This design was run with modified .lib files in place of the original ASAP7 PDK's. Gate delays, capacitances and power were changed (see the excerpt below), so these are not the results of the original ASAP7. The PDK's .lef, .gds and wire RC files are unchanged.

[src/rtl/cam_lane_aligner.sv]
// cam_lane_aligner: per-camera LVDS word aligner; bitslips each lane until it shows TRAIN_PATTERN, then forwards data.
// Ports: c/rst_n clock and async active-low reset; start (re)train pulse; pll_locked deserializer lock;
// rxd raw lane words in, rxd_out polarity-corrected registered words out; bitslip per-lane slip pulses;
// data_valid/aligned high in LOCKED; fail training ended with a failed lane; lane_ok/lane_fail/slip_cnt per-lane status.
module cam_lane_aligner #(
    parameter int               LANES         = 5,
    parameter int               DESER         = 8,
    parameter logic [DESER-1:0] TRAIN_PATTERN = 8'h3A,
    parameter logic [LANES-1:0] INVERT_MASK   = '0,
    parameter int               SETTLE_CYC    = 64,
    parameter int               SLIP_WAIT     = 4,
    parameter int               MATCH_CNT     = 16,
    parameter int               MAX_SLIPS     = 2*DESER,
    localparam int              SCW           = $clog2(MAX_SLIPS+1)
) (
    input  logic                   c,
    input  logic                   rst_n,
    input  logic                   start,
    input  logic                   pll_locked,
    input  logic [LANES*DESER-1:0] rxd,
    output logic [LANES-1:0]       bitslip,
    output logic [LANES*DESER-1:0] rxd_out,
    output logic                   data_valid,
    output logic                   aligned,
    output logic                   fail,
    output logic [LANES-1:0]       lane_ok,
    output logic [LANES-1:0]       lane_fail,
    output logic [LANES*SCW-1:0]   slip_cnt
);
    localparam int MW  = $clog2(MATCH_CNT+1);
    localparam int WW  = $clog2(SLIP_WAIT+2);
    localparam int STW = $clog2(SETTLE_CYC+1);

    typedef enum logic [2:0] {S_IDLE, S_SETTLE, S_TRAIN, S_LOCKED, S_FAIL} state_t;

    state_t                 state_q, state_d;
    logic [STW-1:0]         settle_q, settle_d;
    logic [LANES*DESER-1:0] w_q, w_d;
    logic [MW-1:0]          match_q [LANES];
    logic [MW-1:0]          match_d [LANES];
    logic [SCW-1:0]         slip_q [LANES];
    logic [SCW-1:0]         slip_d [LANES];
    logic [WW-1:0]          wait_q [LANES];
    logic [WW-1:0]          wait_d [LANES];
    logic [LANES-1:0]       bitslip_q, bitslip_d;
    logic [LANES-1:0]       ok_q, ok_d;
    logic [LANES-1:0]       lfail_q, lfail_d;
    logic                   aligned_q, aligned_d;
    logic                   fail_q, fail_d;

    always_comb begin
        w_d = rxd;
        for (int i = 0; i < LANES; i++)
            w_d[i*DESER +: DESER] = rxd[i*DESER +: DESER] ^ {DESER{INVERT_MASK[i]}};
        state_d   = state_q;
        settle_d  = settle_q;
        match_d   = match_q;
        slip_d    = slip_q;
        wait_d    = wait_q;
        bitslip_d = '0;
        ok_d      = ok_q;
        lfail_d   = lfail_q;
        if (state_q != S_IDLE && !pll_locked) begin
            // status flags and slip counts are kept for debug after losing lock
            state_d = S_IDLE;
            for (int i = 0; i < LANES; i++) begin
                match_d[i] = '0;
                wait_d[i]  = '0;
            end
        end else if (start && pll_locked) begin
            state_d  = S_SETTLE;
            settle_d = '0;
            ok_d     = '0;
            lfail_d  = '0;
            for (int i = 0; i < LANES; i++) begin
                match_d[i] = '0;
                slip_d[i]  = '0;
                wait_d[i]  = '0;
            end
        end else begin
            case (state_q)
                S_SETTLE: begin
                    if (settle_q == STW'(SETTLE_CYC-1)) state_d = S_TRAIN;
                    else settle_d = settle_q + 1'b1;
                end
                S_TRAIN: begin
                    if (&ok_q) state_d = S_LOCKED;
                    else if (&(ok_q | lfail_q)) state_d = S_FAIL;
                    for (int i = 0; i < LANES; i++) begin
                        if (!ok_q[i] && !lfail_q[i]) begin
                            // wait covers the pulse cycle plus SLIP_WAIT quiet cycles
                            if (wait_q[i] != '0) begin
                                wait_d[i] = wait_q[i] - 1'b1;
                            end else if (w_q[i*DESER +: DESER] == TRAIN_PATTERN) begin
                                match_d[i] = match_q[i] + 1'b1;
                                if (match_q[i] == MW'(MATCH_CNT-1)) ok_d[i] = 1'b1;
                            end else if (slip_q[i] == SCW'(MAX_SLIPS)) begin
                                lfail_d[i] = 1'b1;
                            end else begin
                                match_d[i]   = '0;
                                bitslip_d[i] = 1'b1;
                                slip_d[i]    = slip_q[i] + 1'b1;
                                wait_d[i]    = WW'(SLIP_WAIT+1);
                            end
                        end
                    end
                end
                default: ;
            endcase
        end
        aligned_d = state_d == S_LOCKED;
        fail_d    = state_d == S_FAIL;
    end

    always_ff @(posedge c or negedge rst_n) begin
        if (!rst_n) begin
            state_q   <= S_IDLE;
            settle_q  <= '0;
            w_q       <= '0;
            match_q   <= '{default: '0};
            slip_q    <= '{default: '0};
            wait_q    <= '{default: '0};
            bitslip_q <= '0;
            ok_q      <= '0;
            lfail_q   <= '0;
            aligned_q <= 1'b0;
            fail_q    <= 1'b0;
        end else begin
            state_q   <= state_d;
            settle_q  <= settle_d;
            w_q       <= w_d;
            match_q   <= match_d;
            slip_q    <= slip_d;
            wait_q    <= wait_d;
            bitslip_q <= bitslip_d;
            ok_q      <= ok_d;
            lfail_q   <= lfail_d;
            aligned_q <= aligned_d;
            fail_q    <= fail_d;
        end
    end

    always_comb begin
        slip_cnt = '0;
        for (int i = 0; i < LANES; i++) slip_cnt[i*SCW +: SCW] = slip_q[i];
    end

    assign bitslip    = bitslip_q;
    assign rxd_out    = w_q;
    assign aligned    = aligned_q;
    assign data_valid = aligned_q;
    assign fail       = fail_q;
    assign lane_ok    = ok_q;
    assign lane_fail  = lfail_q;
endmodule

[config.mk]
export PLATFORM = asap7
export DESIGN_NAME = cam_lane_aligner
export DESIGN_NICKNAME = d
export VERILOG_FILES = /design/src/rtl/cam_lane_aligner.sv
export SDC_FILE = /design/constraint.sdc
export NUM_CORES = 1
export LEC_CHECK = 0
export BUFFER_PORTS_ARGS = -buffer_cell BUFx2_ASAP7_75t_R
export CAP_MARGIN = 20
export CORE_AREA = 0.5 0.5 14.4 14.6
export CORNER = TC
export CTS_CLUSTER_DIAMETER = 8
export DETAILED_ROUTE_END_ITERATION = 12
export DIE_AREA = 0 0 14.9 15.1
export GPL_ROUTABILITY_DRIVEN = 0
export GPL_TIMING_DRIVEN = 0
export PLACE_DENSITY = 0.69
export SLEW_MARGIN = 20
export SYNTH_ARGS = -nofsm -noshare
export SYNTH_HDL_FRONTEND = slang
export SYNTH_SLANG_ARGS = --single-unit
export TC_NLDM_LIB_FILES = /design/modified/asap7sc7p5t_AO_RVT_TT_nldm_211120.lib /design/modified/asap7sc7p5t_INVBUF_RVT_TT_nldm_220122.lib /design/modified/asap7sc7p5t_OA_RVT_TT_nldm_211120.lib /design/modified/asap7sc7p5t_SIMPLE_RVT_TT_nldm_211120.lib /design/modified/asap7sc7p5t_SEQ_RVT_TT_nldm_220123.lib
[constraint.sdc]
# times in ps, capacitances in fF
create_clock -name c -period 345 [get_ports c]
set_input_delay 17.25 -clock c [delete_from_list [all_inputs] [get_ports c]]
set_output_delay 17.25 -clock c [all_outputs]
set_load 0.5 [all_outputs]
[asap7_excerpts/config.mk]
# Some lines of asap7/config.mk
# The design's config.mk overrides what is set with ?=.
export DONT_USE_CELLS          = *x1p*_ASAP7* *xp*_ASAP7*
export DONT_USE_CELLS          += SDF* ICG*
export IO_PLACER_H             ?= M4
export IO_PLACER_V             ?= M5
export PLACE_DENSITY ?= 0.60
export MIN_ROUTING_LAYER       ?= M2
export MIN_CLK_ROUTING_LAYER   ?= M4
export MAX_ROUTING_LAYER       ?= M7
[asap7_excerpts/tech.lef]
# Some lines of asap7/lef/asap7_tech_1x_201209.lef
LAYER M1
  TYPE ROUTING ;
  DIRECTION VERTICAL ;
  PITCH 0.036 ;
  WIDTH 0.018 ;
END M1
LAYER M2
  TYPE ROUTING ;
  DIRECTION HORIZONTAL ;
  WIDTH 0.018 ;
  PITCH 0.045 0.036 ;
END M2
LAYER M3
  TYPE ROUTING ;
  DIRECTION VERTICAL ;
  PITCH 0.036 ;
  WIDTH 0.018 ;
END M3
LAYER M4
  TYPE ROUTING ;
  DIRECTION HORIZONTAL ;
  PITCH 0.048 ;
  WIDTH 0.024 ;
END M4
LAYER M5
  TYPE ROUTING ;
  DIRECTION VERTICAL ;
  PITCH 0.048 ;
  WIDTH 0.024 ;
END M5
LAYER M6
  TYPE ROUTING ;
  DIRECTION HORIZONTAL ;
  PITCH 0.064 ;
  WIDTH 0.032 ;
END M6
LAYER M7
  TYPE ROUTING ;
  DIRECTION VERTICAL ;
  PITCH 0.064 ;
  WIDTH 0.032 ;
  TYPE ROUTING ;
  DIRECTION VERTICAL ;
END M7
# Some lines of asap7/lef/asap7sc7p5t_28_R_1x_220121a.lef
SITE asap7sc7p5t
  CLASS CORE ;
  SIZE 0.054 BY 0.270 ;
END asap7sc7p5t
[asap7_excerpts/setRC.tcl]
# Some lines of asap7/setRC.tcl
# Resistance in kohm and capacitance in fF, per um of wire. Final timing uses extracted values instead.
set_layer_rc -layer M2 -resistance 4.62311E-02 -capacitance 1.84542E-01
set_layer_rc -layer M3 -resistance 3.63251E-02 -capacitance 1.53955E-01
set_layer_rc -layer M4 -resistance 2.03083E-02 -capacitance 1.89434E-01
set_layer_rc -layer M5 -resistance 1.93005E-02 -capacitance 1.71593E-01
set_layer_rc -layer M6 -resistance 1.18619E-02 -capacitance 1.76146E-01
set_layer_rc -layer M7 -resistance 1.25311E-02 -capacitance 1.47030E-01
set_wire_rc -signal -resistance 3.23151E-02 -capacitance 1.73323E-01
set_wire_rc -clock -resistance 5.13971E-02 -capacitance 1.44549E-01
[asap7_excerpts/modified/cells.lib]
/* modified .lib: these are not the original PDK's values */
/* An excerpt, not the whole library; the values are the modified ones that the flow read. Cells:
   for some kinds of gate, the type with the most total area after synthesis of the first run. It
   also covers part of the worst setup path after synthesis of the first run. Delay tables are given
   for some arcs of that path, cut to the rows and columns near its slews and loads. Where several
   tables fit an arc's edges, the slowest sets its delay; tables that set no delay on this path are
   left out. Further tables are examples, with their first few index points only. Units and nominal
   conditions, the same in each file, are given once. Everything else is left out. */
/* /design/modified/asap7sc7p5t_AO_RVT_TT_nldm_211120.lib (modified) */
library (asap7sc7p5t_AO_RVT_TT_nldm_211120) {
  delay_model : table_lookup;
  capacitive_load_unit (1,ff);
  leakage_power_unit : "1pW";
  time_unit : "1ps";
  voltage_unit : "1V";
  nom_voltage : 0.7;
  lu_table_template (delay_template_7x7_x1) {
    variable_1 : input_net_transition;
    variable_2 : total_output_net_capacitance;
  }
  cell (AO21x1_ASAP7_75t_R) {
    area : 0.08748;
    leakage_power () {
      value : 131.04;
    }
    pin (Y) {
      direction : output;
      function : "(A1 * A2) + (B)";
    }
    pin (A1) {
      direction : input;
      capacitance : 0.511543;
    }
    pin (A2) {
      direction : input;
      capacitance : 0.524418;
    }
    pin (B) {
      direction : input;
      capacitance : 0.525078;
    }
  }
  cell (AO21x2_ASAP7_75t_R) {
    area : 0.10206;
    pin (Y) {
      direction : output;
      function : "(A1 * A2) + (B)";
      timing () {
        related_pin : "B";
        timing_sense : positive_unate;
        timing_type : combinational;
        when : "(!A1 * A2)";
        cell_rise (delay_template_7x7_x1) {
          index_1 ("10, 20, 40");
          index_2 ("1.44, 2.88");
          values ( \
            "9.77054, 11.6154", \
            "11.5879, 13.418", \
            "14.4324, 16.2468" \
          );
        }
      }
    }
    pin (A1) {
      direction : input;
      capacitance : 0.511832;
    }
    pin (A2) {
      direction : input;
      capacitance : 0.526056;
    }
    pin (B) {
      direction : input;
      capacitance : 0.52665;
    }
  }
}
/* /design/modified/asap7sc7p5t_INVBUF_RVT_TT_nldm_220122.lib (modified) */
library (asap7sc7p5t_INVBUF_RVT_TT_nldm_211120) {
  lu_table_template (delay_template_7x7_x1) {
    variable_1 : input_net_transition;
    variable_2 : total_output_net_capacitance;
  }
  power_lut_template (power_template_7x7_x1) {
    variable_1 : input_transition_time;
    variable_2 : total_output_net_capacitance;
  }
  cell (BUFx2_ASAP7_75t_R) {
    area : 0.0729;
    leakage_power () {
      value : 144.612;
    }
    pin (Y) {
      direction : output;
      function : "A";
    }
    pin (A) {
      direction : input;
      capacitance : 0.646478;
    }
  }
  cell (BUFx6f_ASAP7_75t_R) {
    area : 0.1458;
    pin (Y) {
      direction : output;
      function : "A";
      timing () {
        related_pin : "A";
        timing_sense : positive_unate;
        timing_type : combinational;
        cell_rise (delay_template_7x7_x1) {
          index_1 ("10, 20");
          index_2 ("5.76, 11.52");
          values ( \
            "16.9528, 20.7855", \
            "19.919, 23.7358" \
          );
        }
      }
    }
    pin (A) {
      direction : input;
      capacitance : 1.45547;
    }
  }
  cell (INVx1_ASAP7_75t_R) {
    area : 0.04374;
    leakage_power () {
      value : 45.5313;
    }
    pin (Y) {
      direction : output;
      function : "!A";
      timing () {
        related_pin : "A";
        timing_sense : negative_unate;
        timing_type : combinational;
        cell_rise (delay_template_7x7_x1) {
          index_1 ("5, 10, 20");
          index_2 ("0.72, 1.44, 2.88");
          values ( \
            "4.835, 6.88887, 10.9028", \
            "6.08955, 8.13113, 12.119", \
            "8.11524, 10.688, 14.8152" \
          );
        }
      }
      internal_power () {
        related_pin : "A";
        rise_power (power_template_7x7_x1) {
          index_1 ("5, 10");
          index_2 ("0.72, 1.44");
          values ( \
            "0.106987, 0.109786", \
            "0.102289, 0.104929" \
          );
        }
      }
    }
    pin (A) {
      direction : input;
      capacitance : 0.533138;
    }
  }
}
/* /design/modified/asap7sc7p5t_OA_RVT_TT_nldm_211120.lib (modified) */
library (asap7sc7p5t_OA_RVT_TT_nldm_211120) {
  lu_table_template (delay_template_7x7_x1) {
    variable_1 : input_net_transition;
    variable_2 : total_output_net_capacitance;
  }
  cell (OA21x2_ASAP7_75t_R) {
    area : 0.10206;
    leakage_power () {
      value : 94.2457;
    }
    pin (Y) {
      direction : output;
      function : "(A1 * B) + (A2 * B)";
      timing () {
        related_pin : "A1";
        timing_sense : positive_unate;
        timing_type : combinational;
        cell_rise (delay_template_7x7_x1) {
          index_1 ("5, 10");
          index_2 ("1.44, 2.88");
          values ( \
            "14.9348, 17.546", \
            "16.0116, 18.6211" \
          );
        }
      }
    }
    pin (A1) {
      direction : input;
      capacitance : 0.732183;
    }
    pin (A2) {
      direction : input;
      capacitance : 0.772056;
    }
    pin (B) {
      direction : input;
      capacitance : 0.755903;
    }
  }
}
/* /design/modified/asap7sc7p5t_SIMPLE_RVT_TT_nldm_211120.lib (modified) */
library (asap7sc7p5t_SIMPLE_RVT_TT_nldm_211120) {
  lu_table_template (delay_template_7x7_x1) {
    variable_1 : input_net_transition;
    variable_2 : total_output_net_capacitance;
  }
  power_lut_template (power_template_7x7_x1) {
    variable_1 : input_transition_time;
    variable_2 : total_output_net_capacitance;
  }
  cell (AND2x4_ASAP7_75t_R) {
    area : 0.1458;
    pin (Y) {
      direction : output;
      function : "(A * B)";
      timing () {
        related_pin : "A";
        timing_sense : positive_unate;
        timing_type : combinational;
        cell_rise (delay_template_7x7_x1) {
          index_1 ("40, 80");
          index_2 ("2.88, 5.76");
          values ( \
            "22.8575, 26.0755", \
            "27.5485, 30.8121" \
          );
        }
      }
      timing () {
        related_pin : "B";
        timing_sense : positive_unate;
        timing_type : combinational;
        cell_rise (delay_template_7x7_x1) {
          index_1 ("10, 20");
          index_2 ("2.88, 5.76, 11.52");
          values ( \
            "17.5556, 20.6704, 26.1352", \
            "20.3381, 23.4449, 28.9089" \
          );
        }
      }
    }
    pin (A) {
      direction : input;
      capacitance : 1.02282;
    }
    pin (B) {
      direction : input;
      capacitance : 0.986417;
    }
  }
  cell (AND3x1_ASAP7_75t_R) {
    area : 0.08748;
    leakage_power () {
      value : 64.4864;
    }
    pin (Y) {
      direction : output;
      function : "(A * B * C)";
      internal_power () {
        related_pin : "C";
        rise_power (power_template_7x7_x1) {
          index_1 ("5, 10, 20");
          index_2 ("0.72, 1.44, 2.88");
          values ( \
            "0.0634589, 0.066227, 0.0692023", \
            "0.0613721, 0.0640134, 0.0670065", \
            "0.0582956, 0.0606921, 0.0621789" \
          );
        }
      }
    }
    pin (A) {
      direction : input;
      capacitance : 0.589755;
    }
    pin (B) {
      direction : input;
      capacitance : 0.553015;
    }
    pin (C) {
      direction : input;
      capacitance : 0.55229;
    }
  }
  cell (AND4x2_ASAP7_75t_R) {
    area : 0.11664;
    pin (Y) {
      direction : output;
      function : "(A * B * C * D)";
      timing () {
        related_pin : "D";
        timing_sense : positive_unate;
        timing_type : combinational;
        cell_rise (delay_template_7x7_x1) {
          index_1 ("5, 10, 20, 40");
          index_2 ("1.44, 2.88, 5.76");
          values ( \
            "31.1899, 35.3029, 41.9707", \
            "32.0137, 36.1281, 42.7976", \
            "33.3878, 37.5112, 44.184", \
            "35.7773, 39.9023, 46.5714" \
          );
        }
      }
    }
    pin (A) {
      direction : input;
      capacitance : 0.594102;
    }
    pin (B) {
      direction : input;
      capacitance : 0.551155;
    }
    pin (C) {
      direction : input;
      capacitance : 0.548683;
    }
    pin (D) {
      direction : input;
      capacitance : 0.565816;
    }
  }
  cell (AND5x1_ASAP7_75t_R) {
    area : 0.11664;
    pin (Y) {
      direction : output;
      function : "(A * B * C * D * E)";
      timing () {
        related_pin : "D";
        timing_sense : positive_unate;
        timing_type : combinational;
        cell_rise (delay_template_7x7_x1) {
          index_1 ("5, 10, 20");
          index_2 ("5.76, 11.52");
          values ( \
            "52.3252, 72.7958", \
            "53.2794, 73.7509", \
            "54.8471, 75.328" \
          );
        }
      }
    }
    pin (A) {
      direction : input;
      capacitance : 0.515454;
    }
    pin (B) {
      direction : input;
      capacitance : 0.467662;
    }
    pin (C) {
      direction : input;
      capacitance : 0.466734;
    }
    pin (D) {
      direction : input;
      capacitance : 0.468173;
    }
    pin (E) {
      direction : input;
      capacitance : 0.505024;
    }
  }
  cell (NAND2x1_ASAP7_75t_R) {
    area : 0.08748;
    leakage_power () {
      value : 53.8289;
    }
    pin (Y) {
      direction : output;
      function : "(!A) + (!B)";
      timing () {
        related_pin : "A";
        timing_sense : negative_unate;
        timing_type : combinational;
        cell_rise (delay_template_7x7_x1) {
          index_1 ("5, 10");
          index_2 ("0.72, 1.44");
          values ( \
            "6.53757, 8.40502", \
            "7.61827, 9.54702" \
          );
        }
      }
    }
    pin (A) {
      direction : input;
      capacitance : 0.980281;
    }
    pin (B) {
      direction : input;
      capacitance : 0.980428;
    }
  }
  cell (NOR2x1_ASAP7_75t_R) {
    area : 0.08748;
    leakage_power () {
      value : 52.5202;
    }
    pin (Y) {
      direction : output;
      function : "(!A * !B)";
      timing () {
        related_pin : "A";
        timing_sense : negative_unate;
        timing_type : combinational;
        cell_rise (delay_template_7x7_x1) {
          index_1 ("5, 10, 20");
          index_2 ("0.72, 1.44, 2.88");
          values ( \
            "6.17244, 8.03836, 11.7142", \
            "7.17242, 9.05307, 12.7481", \
            "8.76012, 10.8528, 14.5676" \
          );
        }
      }
    }
    pin (A) {
      direction : input;
      capacitance : 0.981333;
    }
    pin (B) {
      direction : input;
      capacitance : 0.996836;
    }
  }
  cell (OR3x1_ASAP7_75t_R) {
    area : 0.08748;
    leakage_power () {
      value : 48.4054;
    }
    pin (Y) {
      direction : output;
      function : "(A) + (B) + (C)";
      timing () {
        related_pin : "A";
        timing_sense : positive_unate;
        timing_type : combinational;
        cell_rise (delay_template_7x7_x1) {
          index_1 ("5, 10, 20");
          index_2 ("0.72, 1.44, 2.88");
          values ( \
            "9.57938, 11.7828, 15.9701", \
            "10.7859, 12.9851, 17.1791", \
            "12.8559, 15.0605, 19.259" \
          );
        }
      }
    }
    pin (A) {
      direction : input;
      capacitance : 0.621084;
    }
    pin (B) {
      direction : input;
      capacitance : 0.580715;
    }
    pin (C) {
      direction : input;
      capacitance : 0.581015;
    }
  }
  cell (TIEHIx1_ASAP7_75t_R) {
    area : 0.04374;
    leakage_power () {
      value : 0.569941;
    }
    pin (H) {
      direction : output;
      function : "1";
    }
  }
  cell (XNOR2x2_ASAP7_75t_R) {
    area : 0.16038;
    leakage_power () {
      value : 130.095;
    }
    pin (Y) {
      direction : output;
      function : "(A * B) + (!A * !B)";
      timing () {
        related_pin : "A";
        timing_sense : positive_unate;
        timing_type : combinational;
        when : "B";
        cell_rise (delay_template_7x7_x1) {
          index_1 ("5, 10, 20");
          index_2 ("1.44, 2.88, 5.76");
          values ( \
            "15.6409, 18.2805, 22.8136", \
            "16.4655, 19.1048, 23.6388", \
            "18.0713, 20.7018, 25.2189" \
          );
        }
      }
    }
    pin (A) {
      direction : input;
      capacitance : 0.904569;
    }
    pin (B) {
      direction : input;
      capacitance : 0.874524;
    }
  }
}
/* /design/modified/asap7sc7p5t_SEQ_RVT_TT_nldm_220123.lib (modified) */
library (asap7sc7p5t_SEQ_RVT_TT_nldm_220123) {
  lu_table_template (delay_template_7x7) {
    variable_1 : input_net_transition;
    variable_2 : total_output_net_capacitance;
  }
  power_lut_template (passive_power_template_7x1) {
    variable_1 : input_transition_time;
  }
  cell (DFFASRHQNx1_ASAP7_75t_R) {
    area : 0.37908;
    leakage_power () {
      value : 144.278;
    }
    pin (QN) {
      direction : output;
      function : "IQN";
      timing () {
        related_pin : "CLK";
        timing_sense : non_unate;
        timing_type : rising_edge;
        cell_rise (delay_template_7x7) {
          index_1 ("5, 10, 20");
          index_2 ("1.44, 2.88, 5.76");
          values ( \
            "56.4726, 65.0016, 79.1087", \
            "58.1956, 66.7304, 80.8384", \
            "61.5683, 70.0939, 84.197" \
          );
        }
      }
    }
    pin (CLK) {
      direction : input;
      capacitance : 0.45827;
      internal_power () {
        when : "(!D * !RESETN * !SETN * !QN)";
        rise_power (passive_power_template_7x1) {
          index_1 ("5, 10, 20");
          values ( \
            "0.20026, 0.198081, 0.194421" \
          );
        }
      }
    }
    pin (D) {
      direction : input;
      capacitance : 0.556062;
    }
    pin (RESETN) {
      direction : input;
      capacitance : 0.732392;
    }
    pin (SETN) {
      direction : input;
      capacitance : 1.06866;
    }
    ff (IQN,IQNN) {
      clear : "!SETN";
      clocked_on : "CLK";
      next_state : "!D";
      preset : "!RESETN";
    }
  }
}
Results with the modified .lib:
======== Word level (Yosys, flattened, before mapping) ========
Cells that the tools add are included.
word-level totals
  bits in registers ....................... 132
  output and inout bits ................... 83
cells by class
  add/sub/neg operators ................... 16
  eq/ne operators ......................... 56
  muxes and demuxes ....................... 144
  bitwise logic cells ..................... 2
  reductions and logical operators ........ 80
operators with widths
  cell                   count
  $mux W5                47
  $mux W25               5
  $reduce_and A6 Y1      15
  $mux W3                25
  $mux W1                60
  $ne A4 B4 Y1 const B   15
  $add A5 B1 Y5 const B  10
  $mux W15               3
  $reduce_bool A2 Y1     22
  $eq A8 B6 Y1 const B   5
  $reduce_and A4 Y1      10
  $reduce_bool A3 Y1     12
  $ne A2 B2 Y1 const B   16
  $eq A5 B4 Y1 const B   5
  $eq A5 B5 Y1 const B   5
  $mux W7                3
  $ne A3 B3 Y1 const B   5
  $sub A3 B1 Y3 const B  5
  $logic_not A1 Y1       11
  $reduce_and A5 Y1      2
  $add A7 B1 Y7 const B  1
  $eq A7 B6 Y1 const B   1
  $logic_and A1 B1 Y1    7
  $eq A3 B2 Y1 const B   2
  other kinds (6)        6

======== Depth between registers and ports, before layout ========
Gate-level depths: netlist of the first run.
  depth in word-level cells ............... 8
  depth in mapped cells ................... 8
  depth with buffers taken out ............ 6

======== Worst setup path after synthesis of the first run ========
OpenSTA, ideal clock, no wires.
  path kind ............................... register to register
  from .................................... register state_q[0]
  to ...................................... register slip_q (netlist bit slip_cnt[23])
  data arrival time ....................... 255.8 ps
  slack ................................... 71.1 ps
  stages on the path, launching flop included .. 8
  cell sequence ........................... DFFASRHQNx1 -> AND2x4 -> AND4x2 -> AND4x2 -> BUFx6f -> AND2x4 -> AND5x1 -> AO21x2
between the ends
  longest elaborated chain between the ends .. 4
  elaborated cells between the ends (all ways) .. 6
  those cells by class .................... eq/ne: 1; bitwise: 1; reduce/logical: 4
RTL lines
  element                                                               line  text
  start, declared                                                       36    state_t state_q, state_d;
  start signal, assigned                                                129   state_q <= state_d;
  parallel branches: the longest is 3 deep, another holds $eq A3 B2 Y1  --
  $reduce_and A6 Y1 (no source line) *                                  --
  end signal, assigned                                                  133   slip_q <= slip_d;
  end, declared                                                         41    logic [SCW-1:0] slip_q [LANES];
Every way passes the cells marked *.
A chain may end at the register's enable or synchronous reset.

======== Worst setup path after layout of the first run ========
  from .................................... register state_q[0]
  to ...................................... register slip_q (netlist bit slip_cnt[24])
Same word-level chain as after synthesis.

======== The excerpt's cells in the synthesized netlist of the first run ========
cells by type
  cell type         count  total area (um^2)
  DFFASRHQNx1       132    50.039
  INVx1             115    5.030
  AND3x1            51     4.461
  NOR2x1            40     3.499
  OA21x2            30     3.062
  NAND2x1           33     2.887
  OR3x1             29     2.537
  AO21x1            22     1.925
  AND5x1            14     1.633
  XNOR2x2           8      1.283
  AND4x2            10     1.166
  BUFx2             11     0.802
  AND2x4            3      0.437
  AO21x2            2      0.204
  BUFx6f            1      0.146
  TIEHIx1           1      0.044
  other types (23)  147    15.980
  all cells         649    95.134

======== Worst setup path after synthesis of the first run, arc by arc ========
OpenSTA, ideal clock, no wires.
start of the path
  path kind ............................... register to register
  launch clock arrival .................... 0.0 ps
arc by arc
  cell type    arc      edge in and out  slew at the input (ps)  fanout  load (fF)  arc delay (ps)  arrival at the output (ps)
  DFFASRHQNx1  CLK->QN  rise->rise       0.0                     5       5.16       74.5            74.5
  AND2x4       A->Y     rise->rise       58.3                    8       4.40       26.7            101.2
  AND4x2       D->Y     rise->rise       13.9                    6       4.09       39.5            140.6
  AND4x2       D->Y     rise->rise       25.0                    1       1.45       34.0            174.7
  BUFx6f       A->Y     rise->rise       15.1                    10      7.31       19.5            194.1
  AND2x4       B->Y     rise->rise       13.6                    4       2.30       17.9            212.1
  AND5x1       D->Y     rise->rise       9.2                     1       0.52       34.5            246.6
  AO21x2       B->Y     rise->rise       13.2                    1       0.56       9.2             255.8
at the end point
  data arrival time ....................... 255.8 ps
  required time ........................... 326.9 ps
  slack ................................... 71.1 ps

Results with the modified .lib:
==> results.sh, run 1 <==
export IMPL_grt_max_degree=53
export IMPL_io_pins=127
export IMPL_avgSynthCellArea_um2=0.147
export IMPL_p_int_uw=617
export IMPL_clock_latency_ps=81
export IMPL_clockPowerShare_pct=61.2
export IMPL_clk_pin_slew_worst_paths_ps=14
export IMPL_design_area_um2=136
export IMPL_syn_to_final_growth_pct=42.9
export IMPL_worstPathMaxFanout=10
export IMPL_grt_pass1_vias=7838
export IMPL_critPathCaptureType="flop"
export IMPL_cts_hold_buf=211
export IMPL_place_area_um2=114
export IMPL_m2_usage_pct=27.0
export IMPL_fin_nets=1182
export IMPL_finalCriticalPeriod_ps=316
export IMPL_htreeDepth=4
export IMPL_m4_usage_pct=3.19
export IMPL_finalHoldViolations=0
export IMPL_cts_buffers=17
export IMPL_drc=0
export IMPL_grt_overflow_total=0
export IMPL_place_inst=1012
export IMPL_p_sw_share_pct=31.1
export IMPL_start_kind="flop"
export IMPL_status="completed"
export IMPL_cp_required_ps=417
export IMPL_synthCells=649
export IMPL_grt_use_total_pct=12.8
export IMPL_hp_class="primary input to asynchronous set/reset pin"
export IMPL_tns_ps=0
export IMPL_whs_ps=2.81
export IMPL_start_util_pct=49.0
export IMPL_slew_headroom_pct=50.9
export IMPL_synth_distinct_cells=39
export IMPL_cp_arrival_ps=388
export IMPL_grt_pass1_wl_um=3700
export IMPL_dr_first_iter_drc_count=215
export IMPL_maxCapViolations=0
export IMPL_die_y_um=15.1
export IMPL_finalCritPeriodShare_pct=91.6
export IMPL_seq_power_share_pct=25.1
export IMPL_ir_drop_mv=4.12
export IMPL_ys_warn_count=1
export IMPL_vias_per_cell=6.61
export IMPL_ant_nets=0
export IMPL_skew_ps=6.04
export IMPL_power_density_nw_per_um2=6590
export IMPL_final_core_util_pct=70.0
export IMPL_die_area_um2=225
export IMPL_seq_area_frac_synth_pct=52.6
export IMPL_setup_violations_final=0
export IMPL_synth_ff_type="DFFASRHQNx1"
export IMPL_cts_sinks=132
export IMPL_cts_resized_gates=0
export IMPL_combPwrFrac_pct=13.6
export IMPL_slew_viol_final=0
export IMPL_num_rows=52
export IMPL_max_freq_mhz=3170
export IMPL_power_switching_uw=279
export IMPL_wl_um=2330
export IMPL_core_um2=194
export IMPL_drt_first_pass_iters=4
export IMPL_dr_total_vias=8291
export IMPL_leakage_uw=0.0832
export IMPL_synth_seq_cells=132
export IMPL_m3_usage_pct=28.4
export IMPL_rsz0062_at_grt="no"
export IMPL_busiest_layer="M3"
export IMPL_tritoncts="done"
export IMPL_numPortBuffers=126
export IMPL_avgRoutedWirePerCell_um=1.85
export IMPL_crit_type="flop to flop"
export IMPL_cts_path_max_buffers=2
export IMPL_syn_area_um2=95.1
export IMPL_dpl_hpwl_um=1450
export IMPL_die_w_um=14.9
export IMPL_drive_gt1_share_pct=44.1
export IMPL_cts_setup_buffers=0
export IMPL_final_cells=1255
export IMPL_cts_root_buffer="BUFx4"
export IMPL_async_flop_share_pct=100
export IMPL_worst_pin_slew_ps=157
export IMPL_diodes=0
cell usage after synthesis (10+ instances only):
| cell | number | area share (%) |
|---|---|---|
| DFFASRHQNx1 | 132 | 53 |
| INVx1 | 115 | 5.3 |
| AND3x1 | 51 | 4.7 |
| NOR2x1 | 40 | 3.7 |
| AND2x2 | 38 | 3.5 |
| NAND2x1 | 33 | 3.0 |
| OA21x2 | 30 | 3.2 |
| OR3x1 | 29 | 2.7 |
| AND4x1 | 22 | 2.4 |
| AO21x1 | 22 | 2.0 |
| OAI21x1 | 15 | 1.8 |
| AND5x1 | 14 | 1.7 |
| BUFx2 | 11 | 0.84 |
| OR4x1 | 11 | 1.2 |
| AND4x2 | 10 | 1.2 |
| OA211x2 | 10 | 1.2 |
worst max-delay path, stage by stage, from the launching register on:
cell and delay [ps]:
DFFASRHQNx1 83, AND2x4 30, AND4x2 41, AND4x2 35, BUFx6f 20, AND5x1 41
OAI21x1 8, BUFx2 17, AO22x2 14, BUFx2 15
state kept, by name (all words and copies together) (netlist names), 3 cells and up:
register	count
match_q	25
lane_fail	5
lane_ok	5
bitslip	5
state_q	3
rxd_out	40
slip_cnt	25
settle_q	7
wait_q	15
worst paths after layout:
check,from,end,slack [ps],depth (start not counted)
min,rst_n,rxd_out[7],3,5
max in group asynchronous,rst_n,slip_cnt[20],269,5
min reg2reg,match_q[14],match_q[14],58,1
min in group c,start,slip_cnt[5],8,5
max,state_q[0],slip_cnt[24],29,9
max reg2reg,state_q[0],slip_cnt[24],29,9
area by class of cell:
| type | instances | area (um2) |
|---|---|---|
| tie cells | 132 | 5.77 |
| fillers | 921 | 58.1 |
| repair buffers | 339 | 25.5 |
| flip-flops and latches | 132 | 50.0 |
| clock inverters | 9 | 1.47 |
| well taps | 104 | 3.03 |
| clock buffers | 23 | 5.12 |
| plain buffers | 14 | 1.12 |
| multi-input cells | 384 | 38.7 |
| inverters | 118 | 5.21 |
metrics by stage:
step / power, uW / setup slack [ps]
after floorplan: 267 / 71.1
after global placement: 301 / 57.0
after detailed placement: 305 / 53.6
after CTS: 894 / 32.2
after global routing: 918 / 23.5
final: 895 / 29.1
layout by cell type, fill, tap and decap left out, drive strengths merged:
| master | count |
|---|---|
| DFFASRHQN | 132 |
| AOI22 | 1 |
| INV | 124 |
| NOR3 | 3 |
| TIEHI | 132 |
| AO32 | 1 |
| OR2 | 6 |
| OAI22 | 2 |
| AND3 | 51 |
| CKINVDC | 3 |
| OA21 | 30 |
| AO33 | 1 |
| AOI21 | 9 |
| OR5 | 5 |
| NAND2 | 33 |
| AND2 | 41 |
| AND4 | 32 |
| AO21 | 24 |
| AO221 | 6 |
| NOR2 | 40 |
| OAI21 | 15 |
| OA211 | 10 |
| BUF | 376 |
| AO222 | 1 |
| AO22 | 4 |
| OR3 | 30 |
| XOR2 | 5 |
| AND5 | 14 |
| OA22 | 1 |
| XNOR2 | 8 |
| OR4 | 11 |
cell families after synthesis:
group	share of synthesized area, %
buffers and inverters	6.65
AND/OR/NAND/NOR	26.3
AO/OA/AOI/OAI	12.2
other	0.0460
XOR/XNOR	2.19
flip-flops	52.6
routing by layer:
layer  wire length [um]  up-vias
M1                    -     3041
M6                    0        0
M2                  771     4469
M3                 1240      654
M7                    0        -
M5                   80        0
M4                  239      127
power by group through the flow:
stage	sequential, uW	combinational, uW	clock (uW)
5_1_grt	225	128	565
2_1_floorplan	229	38.3	0
4_1_cts	225	118	551
3_3_place_gp	229	71.2	0
6_report	225	122	548
3_5_place_dp	230	75.5	0
Note: power is estimated with default switching activity, not from simulation.
==> inputs of run 2 (changes only) <==
--- a/config.mk
+++ b/config.mk
@@ -7,14 +7,14 @@
 export LEC_CHECK = 0
 export BUFFER_PORTS_ARGS = -buffer_cell BUFx2_ASAP7_75t_R
 export CAP_MARGIN = 20
-export CORE_AREA = 0.5 0.5 14.4 14.6
+export CORE_AREA = 0.5 0.5 13.7 13.9
 export CORNER = TC
 export CTS_CLUSTER_DIAMETER = 8
 export DETAILED_ROUTE_END_ITERATION = 12
-export DIE_AREA = 0 0 14.9 15.1
+export DIE_AREA = 0 0 14.2 14.4
 export GPL_ROUTABILITY_DRIVEN = 0
 export GPL_TIMING_DRIVEN = 0
-export PLACE_DENSITY = 0.69
+export PLACE_DENSITY = 0.76
 export SLEW_MARGIN = 20
 export SYNTH_ARGS = -nofsm -noshare
 export SYNTH_HDL_FRONTEND = slang
Results with the modified .lib:
==> results.sh, run 2 (synthesized netlist as in run 1, its figures left out) <==
export IMPL_drc=0
export IMPL_final_cells=1250
export IMPL_core_um2=174
export IMPL_dr_total_vias=8221
export IMPL_status="completed"
export IMPL_finalCriticalPeriod_ps=312
export IMPL_start_util_pct=54.8
export IMPL_clock_latency_ps=82
export IMPL_crit_path_end="slip_cnt[24]"
export IMPL_dpl_hpwl_um=1420
export IMPL_crit_start="state_q[0]"
export IMPL_die_w_um=14.2
export IMPL_worst_pin_slew_ps=140
export IMPL_cts_resized_gates=0
export IMPL_worst_slack_ps=33.3
export IMPL_slew_viol_final=0
export IMPL_crit_type="flop to flop"
export IMPL_ir_drop_mv=4.43
export IMPL_seq_power_share_pct=25.1
export IMPL_cts_path_max_buffers=2
export IMPL_maxCapViolations=0
export IMPL_m3_length_um=1310
export IMPL_place_inst=1006
export IMPL_cts_hold_buf=209
export IMPL_diodes=0
export IMPL_die_area_um2=204
export IMPL_combPwrFrac_pct=13.6
export IMPL_skew_ps=7.51
export IMPL_leakage_uw=0.0833
export IMPL_ant_nets=0
export IMPL_vias_per_cell=6.58
export IMPL_layout_common_cells="BUFx2 (348), DFFASRHQNx1 (132), TIEHIx1 (132)"
export IMPL_reg2reg_depth=9
export IMPL_dr_first_iter_drc_count=198
export IMPL_multi_input_area_um2=38.7
export IMPL_p_int_uw=618
export IMPL_tns_ps=0
export IMPL_grt_pass1_vias=7899
export IMPL_htreeDepth=4
export IMPL_syn_to_final_growth_pct=42.6
export IMPL_grt_use_total_pct=14.4
export IMPL_power_density_nw_per_um2=6610
export IMPL_num_rows=49
export IMPL_reg2reg_to="slip_cnt[24]"
export IMPL_cts_sinks=132
export IMPL_clockPowerShare_pct=61.3
export IMPL_drive_gt1_share_pct=44.1
export IMPL_cp_required_ps=418
export IMPL_r2r_slack_ps=33
export IMPL_setup_violations_final=0
export IMPL_max_freq_mhz=3210
export IMPL_wl_m4_um=256
export IMPL_cts_root_buffer="BUFx4"
export IMPL_finalCritPeriodShare_pct=90.3
export IMPL_grt_max_degree=55
export IMPL_grt_pass1_wl_um=3710
export IMPL_final_common_cell="BUFx2"
export IMPL_cts_setup_buffers=0
export IMPL_tritoncts="done"
export IMPL_io_pins=127
export IMPL_largest_register_ffs=40
export IMPL_power_switching_uw=279
export IMPL_grt_overflow_total=0
export IMPL_cts_buffers=17
export IMPL_fin_nets=1183
export IMPL_rsz0062_at_grt="no"
export IMPL_die_y_um=14.4
export IMPL_start_kind="flop"
export IMPL_wl_um=2340
export IMPL_hp_start="start"
export IMPL_clk_pin_slew_worst_paths_ps=13
export IMPL_rr_startpoint="state_q[0]"
export IMPL_seq_area_um2=50.0
export IMPL_avgRoutedWirePerCell_um=1.87
export IMPL_p_sw_share_pct=31.1
export IMPL_drt_first_pass_iters=4
export IMPL_worstPathMaxFanout=10
export IMPL_drt_m2_wl_um=697
export IMPL_cp_arrival_ps=384
export IMPL_slew_headroom_pct=56.2
export IMPL_dp_slack_ps=57.4
export IMPL_numPortBuffers=126
export IMPL_nFillCells=767
export IMPL_hp_class="primary input to flop"
export IMPL_critPathCaptureType="flop"
export IMPL_finalHoldViolations=0
export IMPL_whs_ps=5.97
-- run 2: critical path: stages, from the launching register on --
cell and delay, ps:
DFFASRHQNx1 81, AND2x4 29, AND4x2 41, AND4x2 35, BUFx6f 20, AND5x1 41, OAI21x1 8, BUFx2 17
AO22x2 14, BUFx2 15
-- run 2: per-layer routing --
metal / GRT usage, % / vias up / share of wire [%]
M3: 32.7 / 642 / 56
M7: 0 / - / 0
M4: 3.67 / 125 / 11
M2: 29.8 / 4411 / 30
M1: - / 3043 / -
M5: 3.48 / 0 / 3.2
M6: 0 / 0 / 0
-- run 2: power groups by stage --
stage | clock network (uW) | registers, uW | logic [uW]
2_1_floorplan | 0 | 229 | 38.3
3_3_place_gp | 0 | 229 | 70.1
3_5_place_dp | 0 | 229 | 74.6
4_1_cts | 550 | 225 | 117
5_1_grt | 566 | 226 | 127
6_report | 549 | 225 | 122
-- run 2: cell type report --
type                            instances  area share (%)
Sequential cell                       132            36.9
Multi-Input combinational cell        384            28.5
Timing Repair Buffer                  340            18.8
Tie cell                              132            4.26
Inverter                              118            3.84
Clock buffer                           23            3.77
Tap cell                               98            2.11
Clock inverter                          9           0.946
Buffer                                 14           0.828
-- run 2: per-stage QoR --
step	utilization (%)	instance area (um2)	total power (uW)
CTS	78.0	135	892
finish	78.1	136	896
global placement	65.0	113	300
detailed placement	65.6	114	304
global route	78.1	136	918
floorplan	-	101	267
-- run 2: worst min-delay path by stage --
stage | end | slack, ps | depth (start not counted)
after detailed placement | rxd_out[30] | 21 | 1
after global placement | rxd_out[30] | 21 | 1
after global routing | slip_cnt[20] | 5 | 6
after floorplan | aligned | -4 | 0
after CTS | rxd_out[35] | -33 | 3
final | slip_cnt[20] | 6 | 6
==> inputs of run 3 (changes only) <==
--- a/config.mk
+++ b/config.mk
@@ -14,6 +14,7 @@
 export DIE_AREA = 0 0 14.2 14.4
 export GPL_ROUTABILITY_DRIVEN = 0
 export GPL_TIMING_DRIVEN = 0
+export HOLD_SLACK_MARGIN = 8.0
 export PLACE_DENSITY = 0.76
 export SLEW_MARGIN = 20
 export SYNTH_ARGS = -nofsm -noshare
Results with the modified .lib:
==> results.sh, run 3 (synthesized netlist as in run 1, its figures left out) <==
export IMPL_cts_path_max_buffers=2
export IMPL_cts_buffers=17
export IMPL_layout_common_cells="BUFx2 (350), DFFASRHQNx1 (132), TIEHIx1 (132)"
export IMPL_ir_drop_mv=4.42
export IMPL_cts_root_buffer="BUFx4"
export IMPL_crit_type="flop to flop"
export IMPL_diodes=0
export IMPL_start_util_pct=54.8
export IMPL_max_freq_mhz=3220
export IMPL_maxCapViolations=0
export IMPL_tns_ps=0
export IMPL_finalCritPeriodShare_pct=90.1
export IMPL_hp_start="rxd[30]"
export IMPL_core_um2=174
export IMPL_grt_pass1_wl_um=3710
export IMPL_clock_latency_ps=81
export IMPL_numPortBuffers=126
export IMPL_dr_total_vias=8253
export IMPL_slew_viol_final=0
export IMPL_grt_overflow_total=0
export IMPL_drive_gt1_share_pct=44.2
export IMPL_nFillCells=761
export IMPL_wl_um=2330
export IMPL_grt_max_degree=55
export IMPL_cts_sinks=132
export IMPL_die_y_um=14.4
export IMPL_slew_headroom_pct=53.2
export IMPL_leakage_uw=0.0835
export IMPL_dr_first_iter_drc_count=206
export IMPL_fin_nets=1185
export IMPL_reg2reg_depth=9
export IMPL_cp_required_ps=417
export IMPL_status="completed"
export IMPL_final_common_cell="BUFx2"
export IMPL_hold_path_end="rxd_out[30]"
export IMPL_dpl_hpwl_um=1420
export IMPL_whs_path_depth=6
export IMPL_start_kind="flop"
export IMPL_rsz0062_at_grt="no"
export IMPL_worst_pin_slew_ps=150
export IMPL_die_w_um=14.2
export IMPL_die_area_um2=204
export IMPL_io_pins=127
export IMPL_vias_per_cell=6.59
export IMPL_syn_to_final_growth_pct=42.8
export IMPL_drt_first_pass_iters=4
export IMPL_skew_ps=6.57
export IMPL_ant_nets=0
export IMPL_finalCriticalPeriod_ps=311
export IMPL_tritoncts="done"
export IMPL_cts_setup_buffers=0
export IMPL_reg2reg_to="slip_cnt[24]"
export IMPL_num_rows=49
export IMPL_htreeDepth=4
export IMPL_drc=0
export IMPL_power_density_nw_per_um2=6590
export IMPL_critPathCaptureType="flop"
export IMPL_setup_violations_final=0
export IMPL_grt_use_total_pct=14.3
export IMPL_rr_startpoint="state_q[0]"
export IMPL_clk_pin_slew_worst_paths_ps=15
export IMPL_largest_register_ffs=40
export IMPL_r2r_slack_ps=34
export IMPL_finalHoldViolations=0
export IMPL_grt_pass1_vias=7886
export IMPL_avgRoutedWirePerCell_um=1.86
export IMPL_whs_ps=11.9
export IMPL_cp_arrival_ps=383
export IMPL_hp_class="primary input to flop"
export IMPL_worstPathMaxFanout=10
## run 3: routing by layer
layer  wire length [um]  up-vias  track usage (%)
M1                    -     3047                -
M2                  713     4444             30.0
M3                 1290      636             32.2
M4                  241      126             3.45
M5                   84        0             3.62
M6                    0        0                0
M7                    0        -                0
## run 3: cell type report
cell class / instances / area (um2) / share of cell area, %
plain buffers: 14 / 1.12 / 0.827
clock buffers: 23 / 5.12 / 3.77
clock inverters: 9 / 1.28 / 0.945
inverters: 118 / 5.21 / 3.83
multi-input cells: 384 / 38.7 / 28.5
flip-flops and latches: 132 / 50.0 / 36.8
well taps: 98 / 2.86 / 2.10
tie cells: 132 / 5.77 / 4.25
repair buffers: 342 / 25.7 / 18.9
## run 3: per-stage QoR
| step | power, uW | instance area, um2 | setup slack, ps | util (%) | cells |
|---|---|---|---|---|---|
| floorplan | 267 | 101 | 71.1 | - | 780 |
| global placement | 300 | 113 | 58.9 | 65.0 | 1004 |
| detailed placement | 304 | 114 | 57.4 | 65.6 | 1006 |
| CTS | 892 | 135 | 36.0 | 78.0 | 1246 |
| global route | 917 | 136 | 27.7 | 78.2 | 1252 |
| finish | 894 | 136 | 34.0 | 78.2 | 1252 |
## run 3: worst max-delay path: stages, from the launching register on
cell	delay, ps
DFFASRHQNx1	80
AND2x4	29
AND4x2	41
AND4x2	35
BUFx6f	20
AND5x1	41
OAI21x1	9
BUFx2	17
AO22x2	14
BUFx2	15
## run 3: worst max path at each step
stage,endpoint,from,depth (start not counted)
finish,slip_cnt[24],state_q[0],9
global route,slip_cnt[24],state_q[0],9
CTS,slip_cnt[24],state_q[0],9
detailed placement,match_q[13],state_q[0],7
global placement,match_q[13],state_q[0],7
floorplan,slip_cnt[23],state_q[0],7
## run 3: repair_timing
action,CTS,global route
hold buffers,208,6
gates resized for setup,0,0
endpoints found under the hold margin,206,2
setup endpoints to repair,0,0
## run 3: where the power goes
part           internal (uW)  switching (uW)
sequential               218            6.94
combinational           60.5            61.8
clock                    339             208
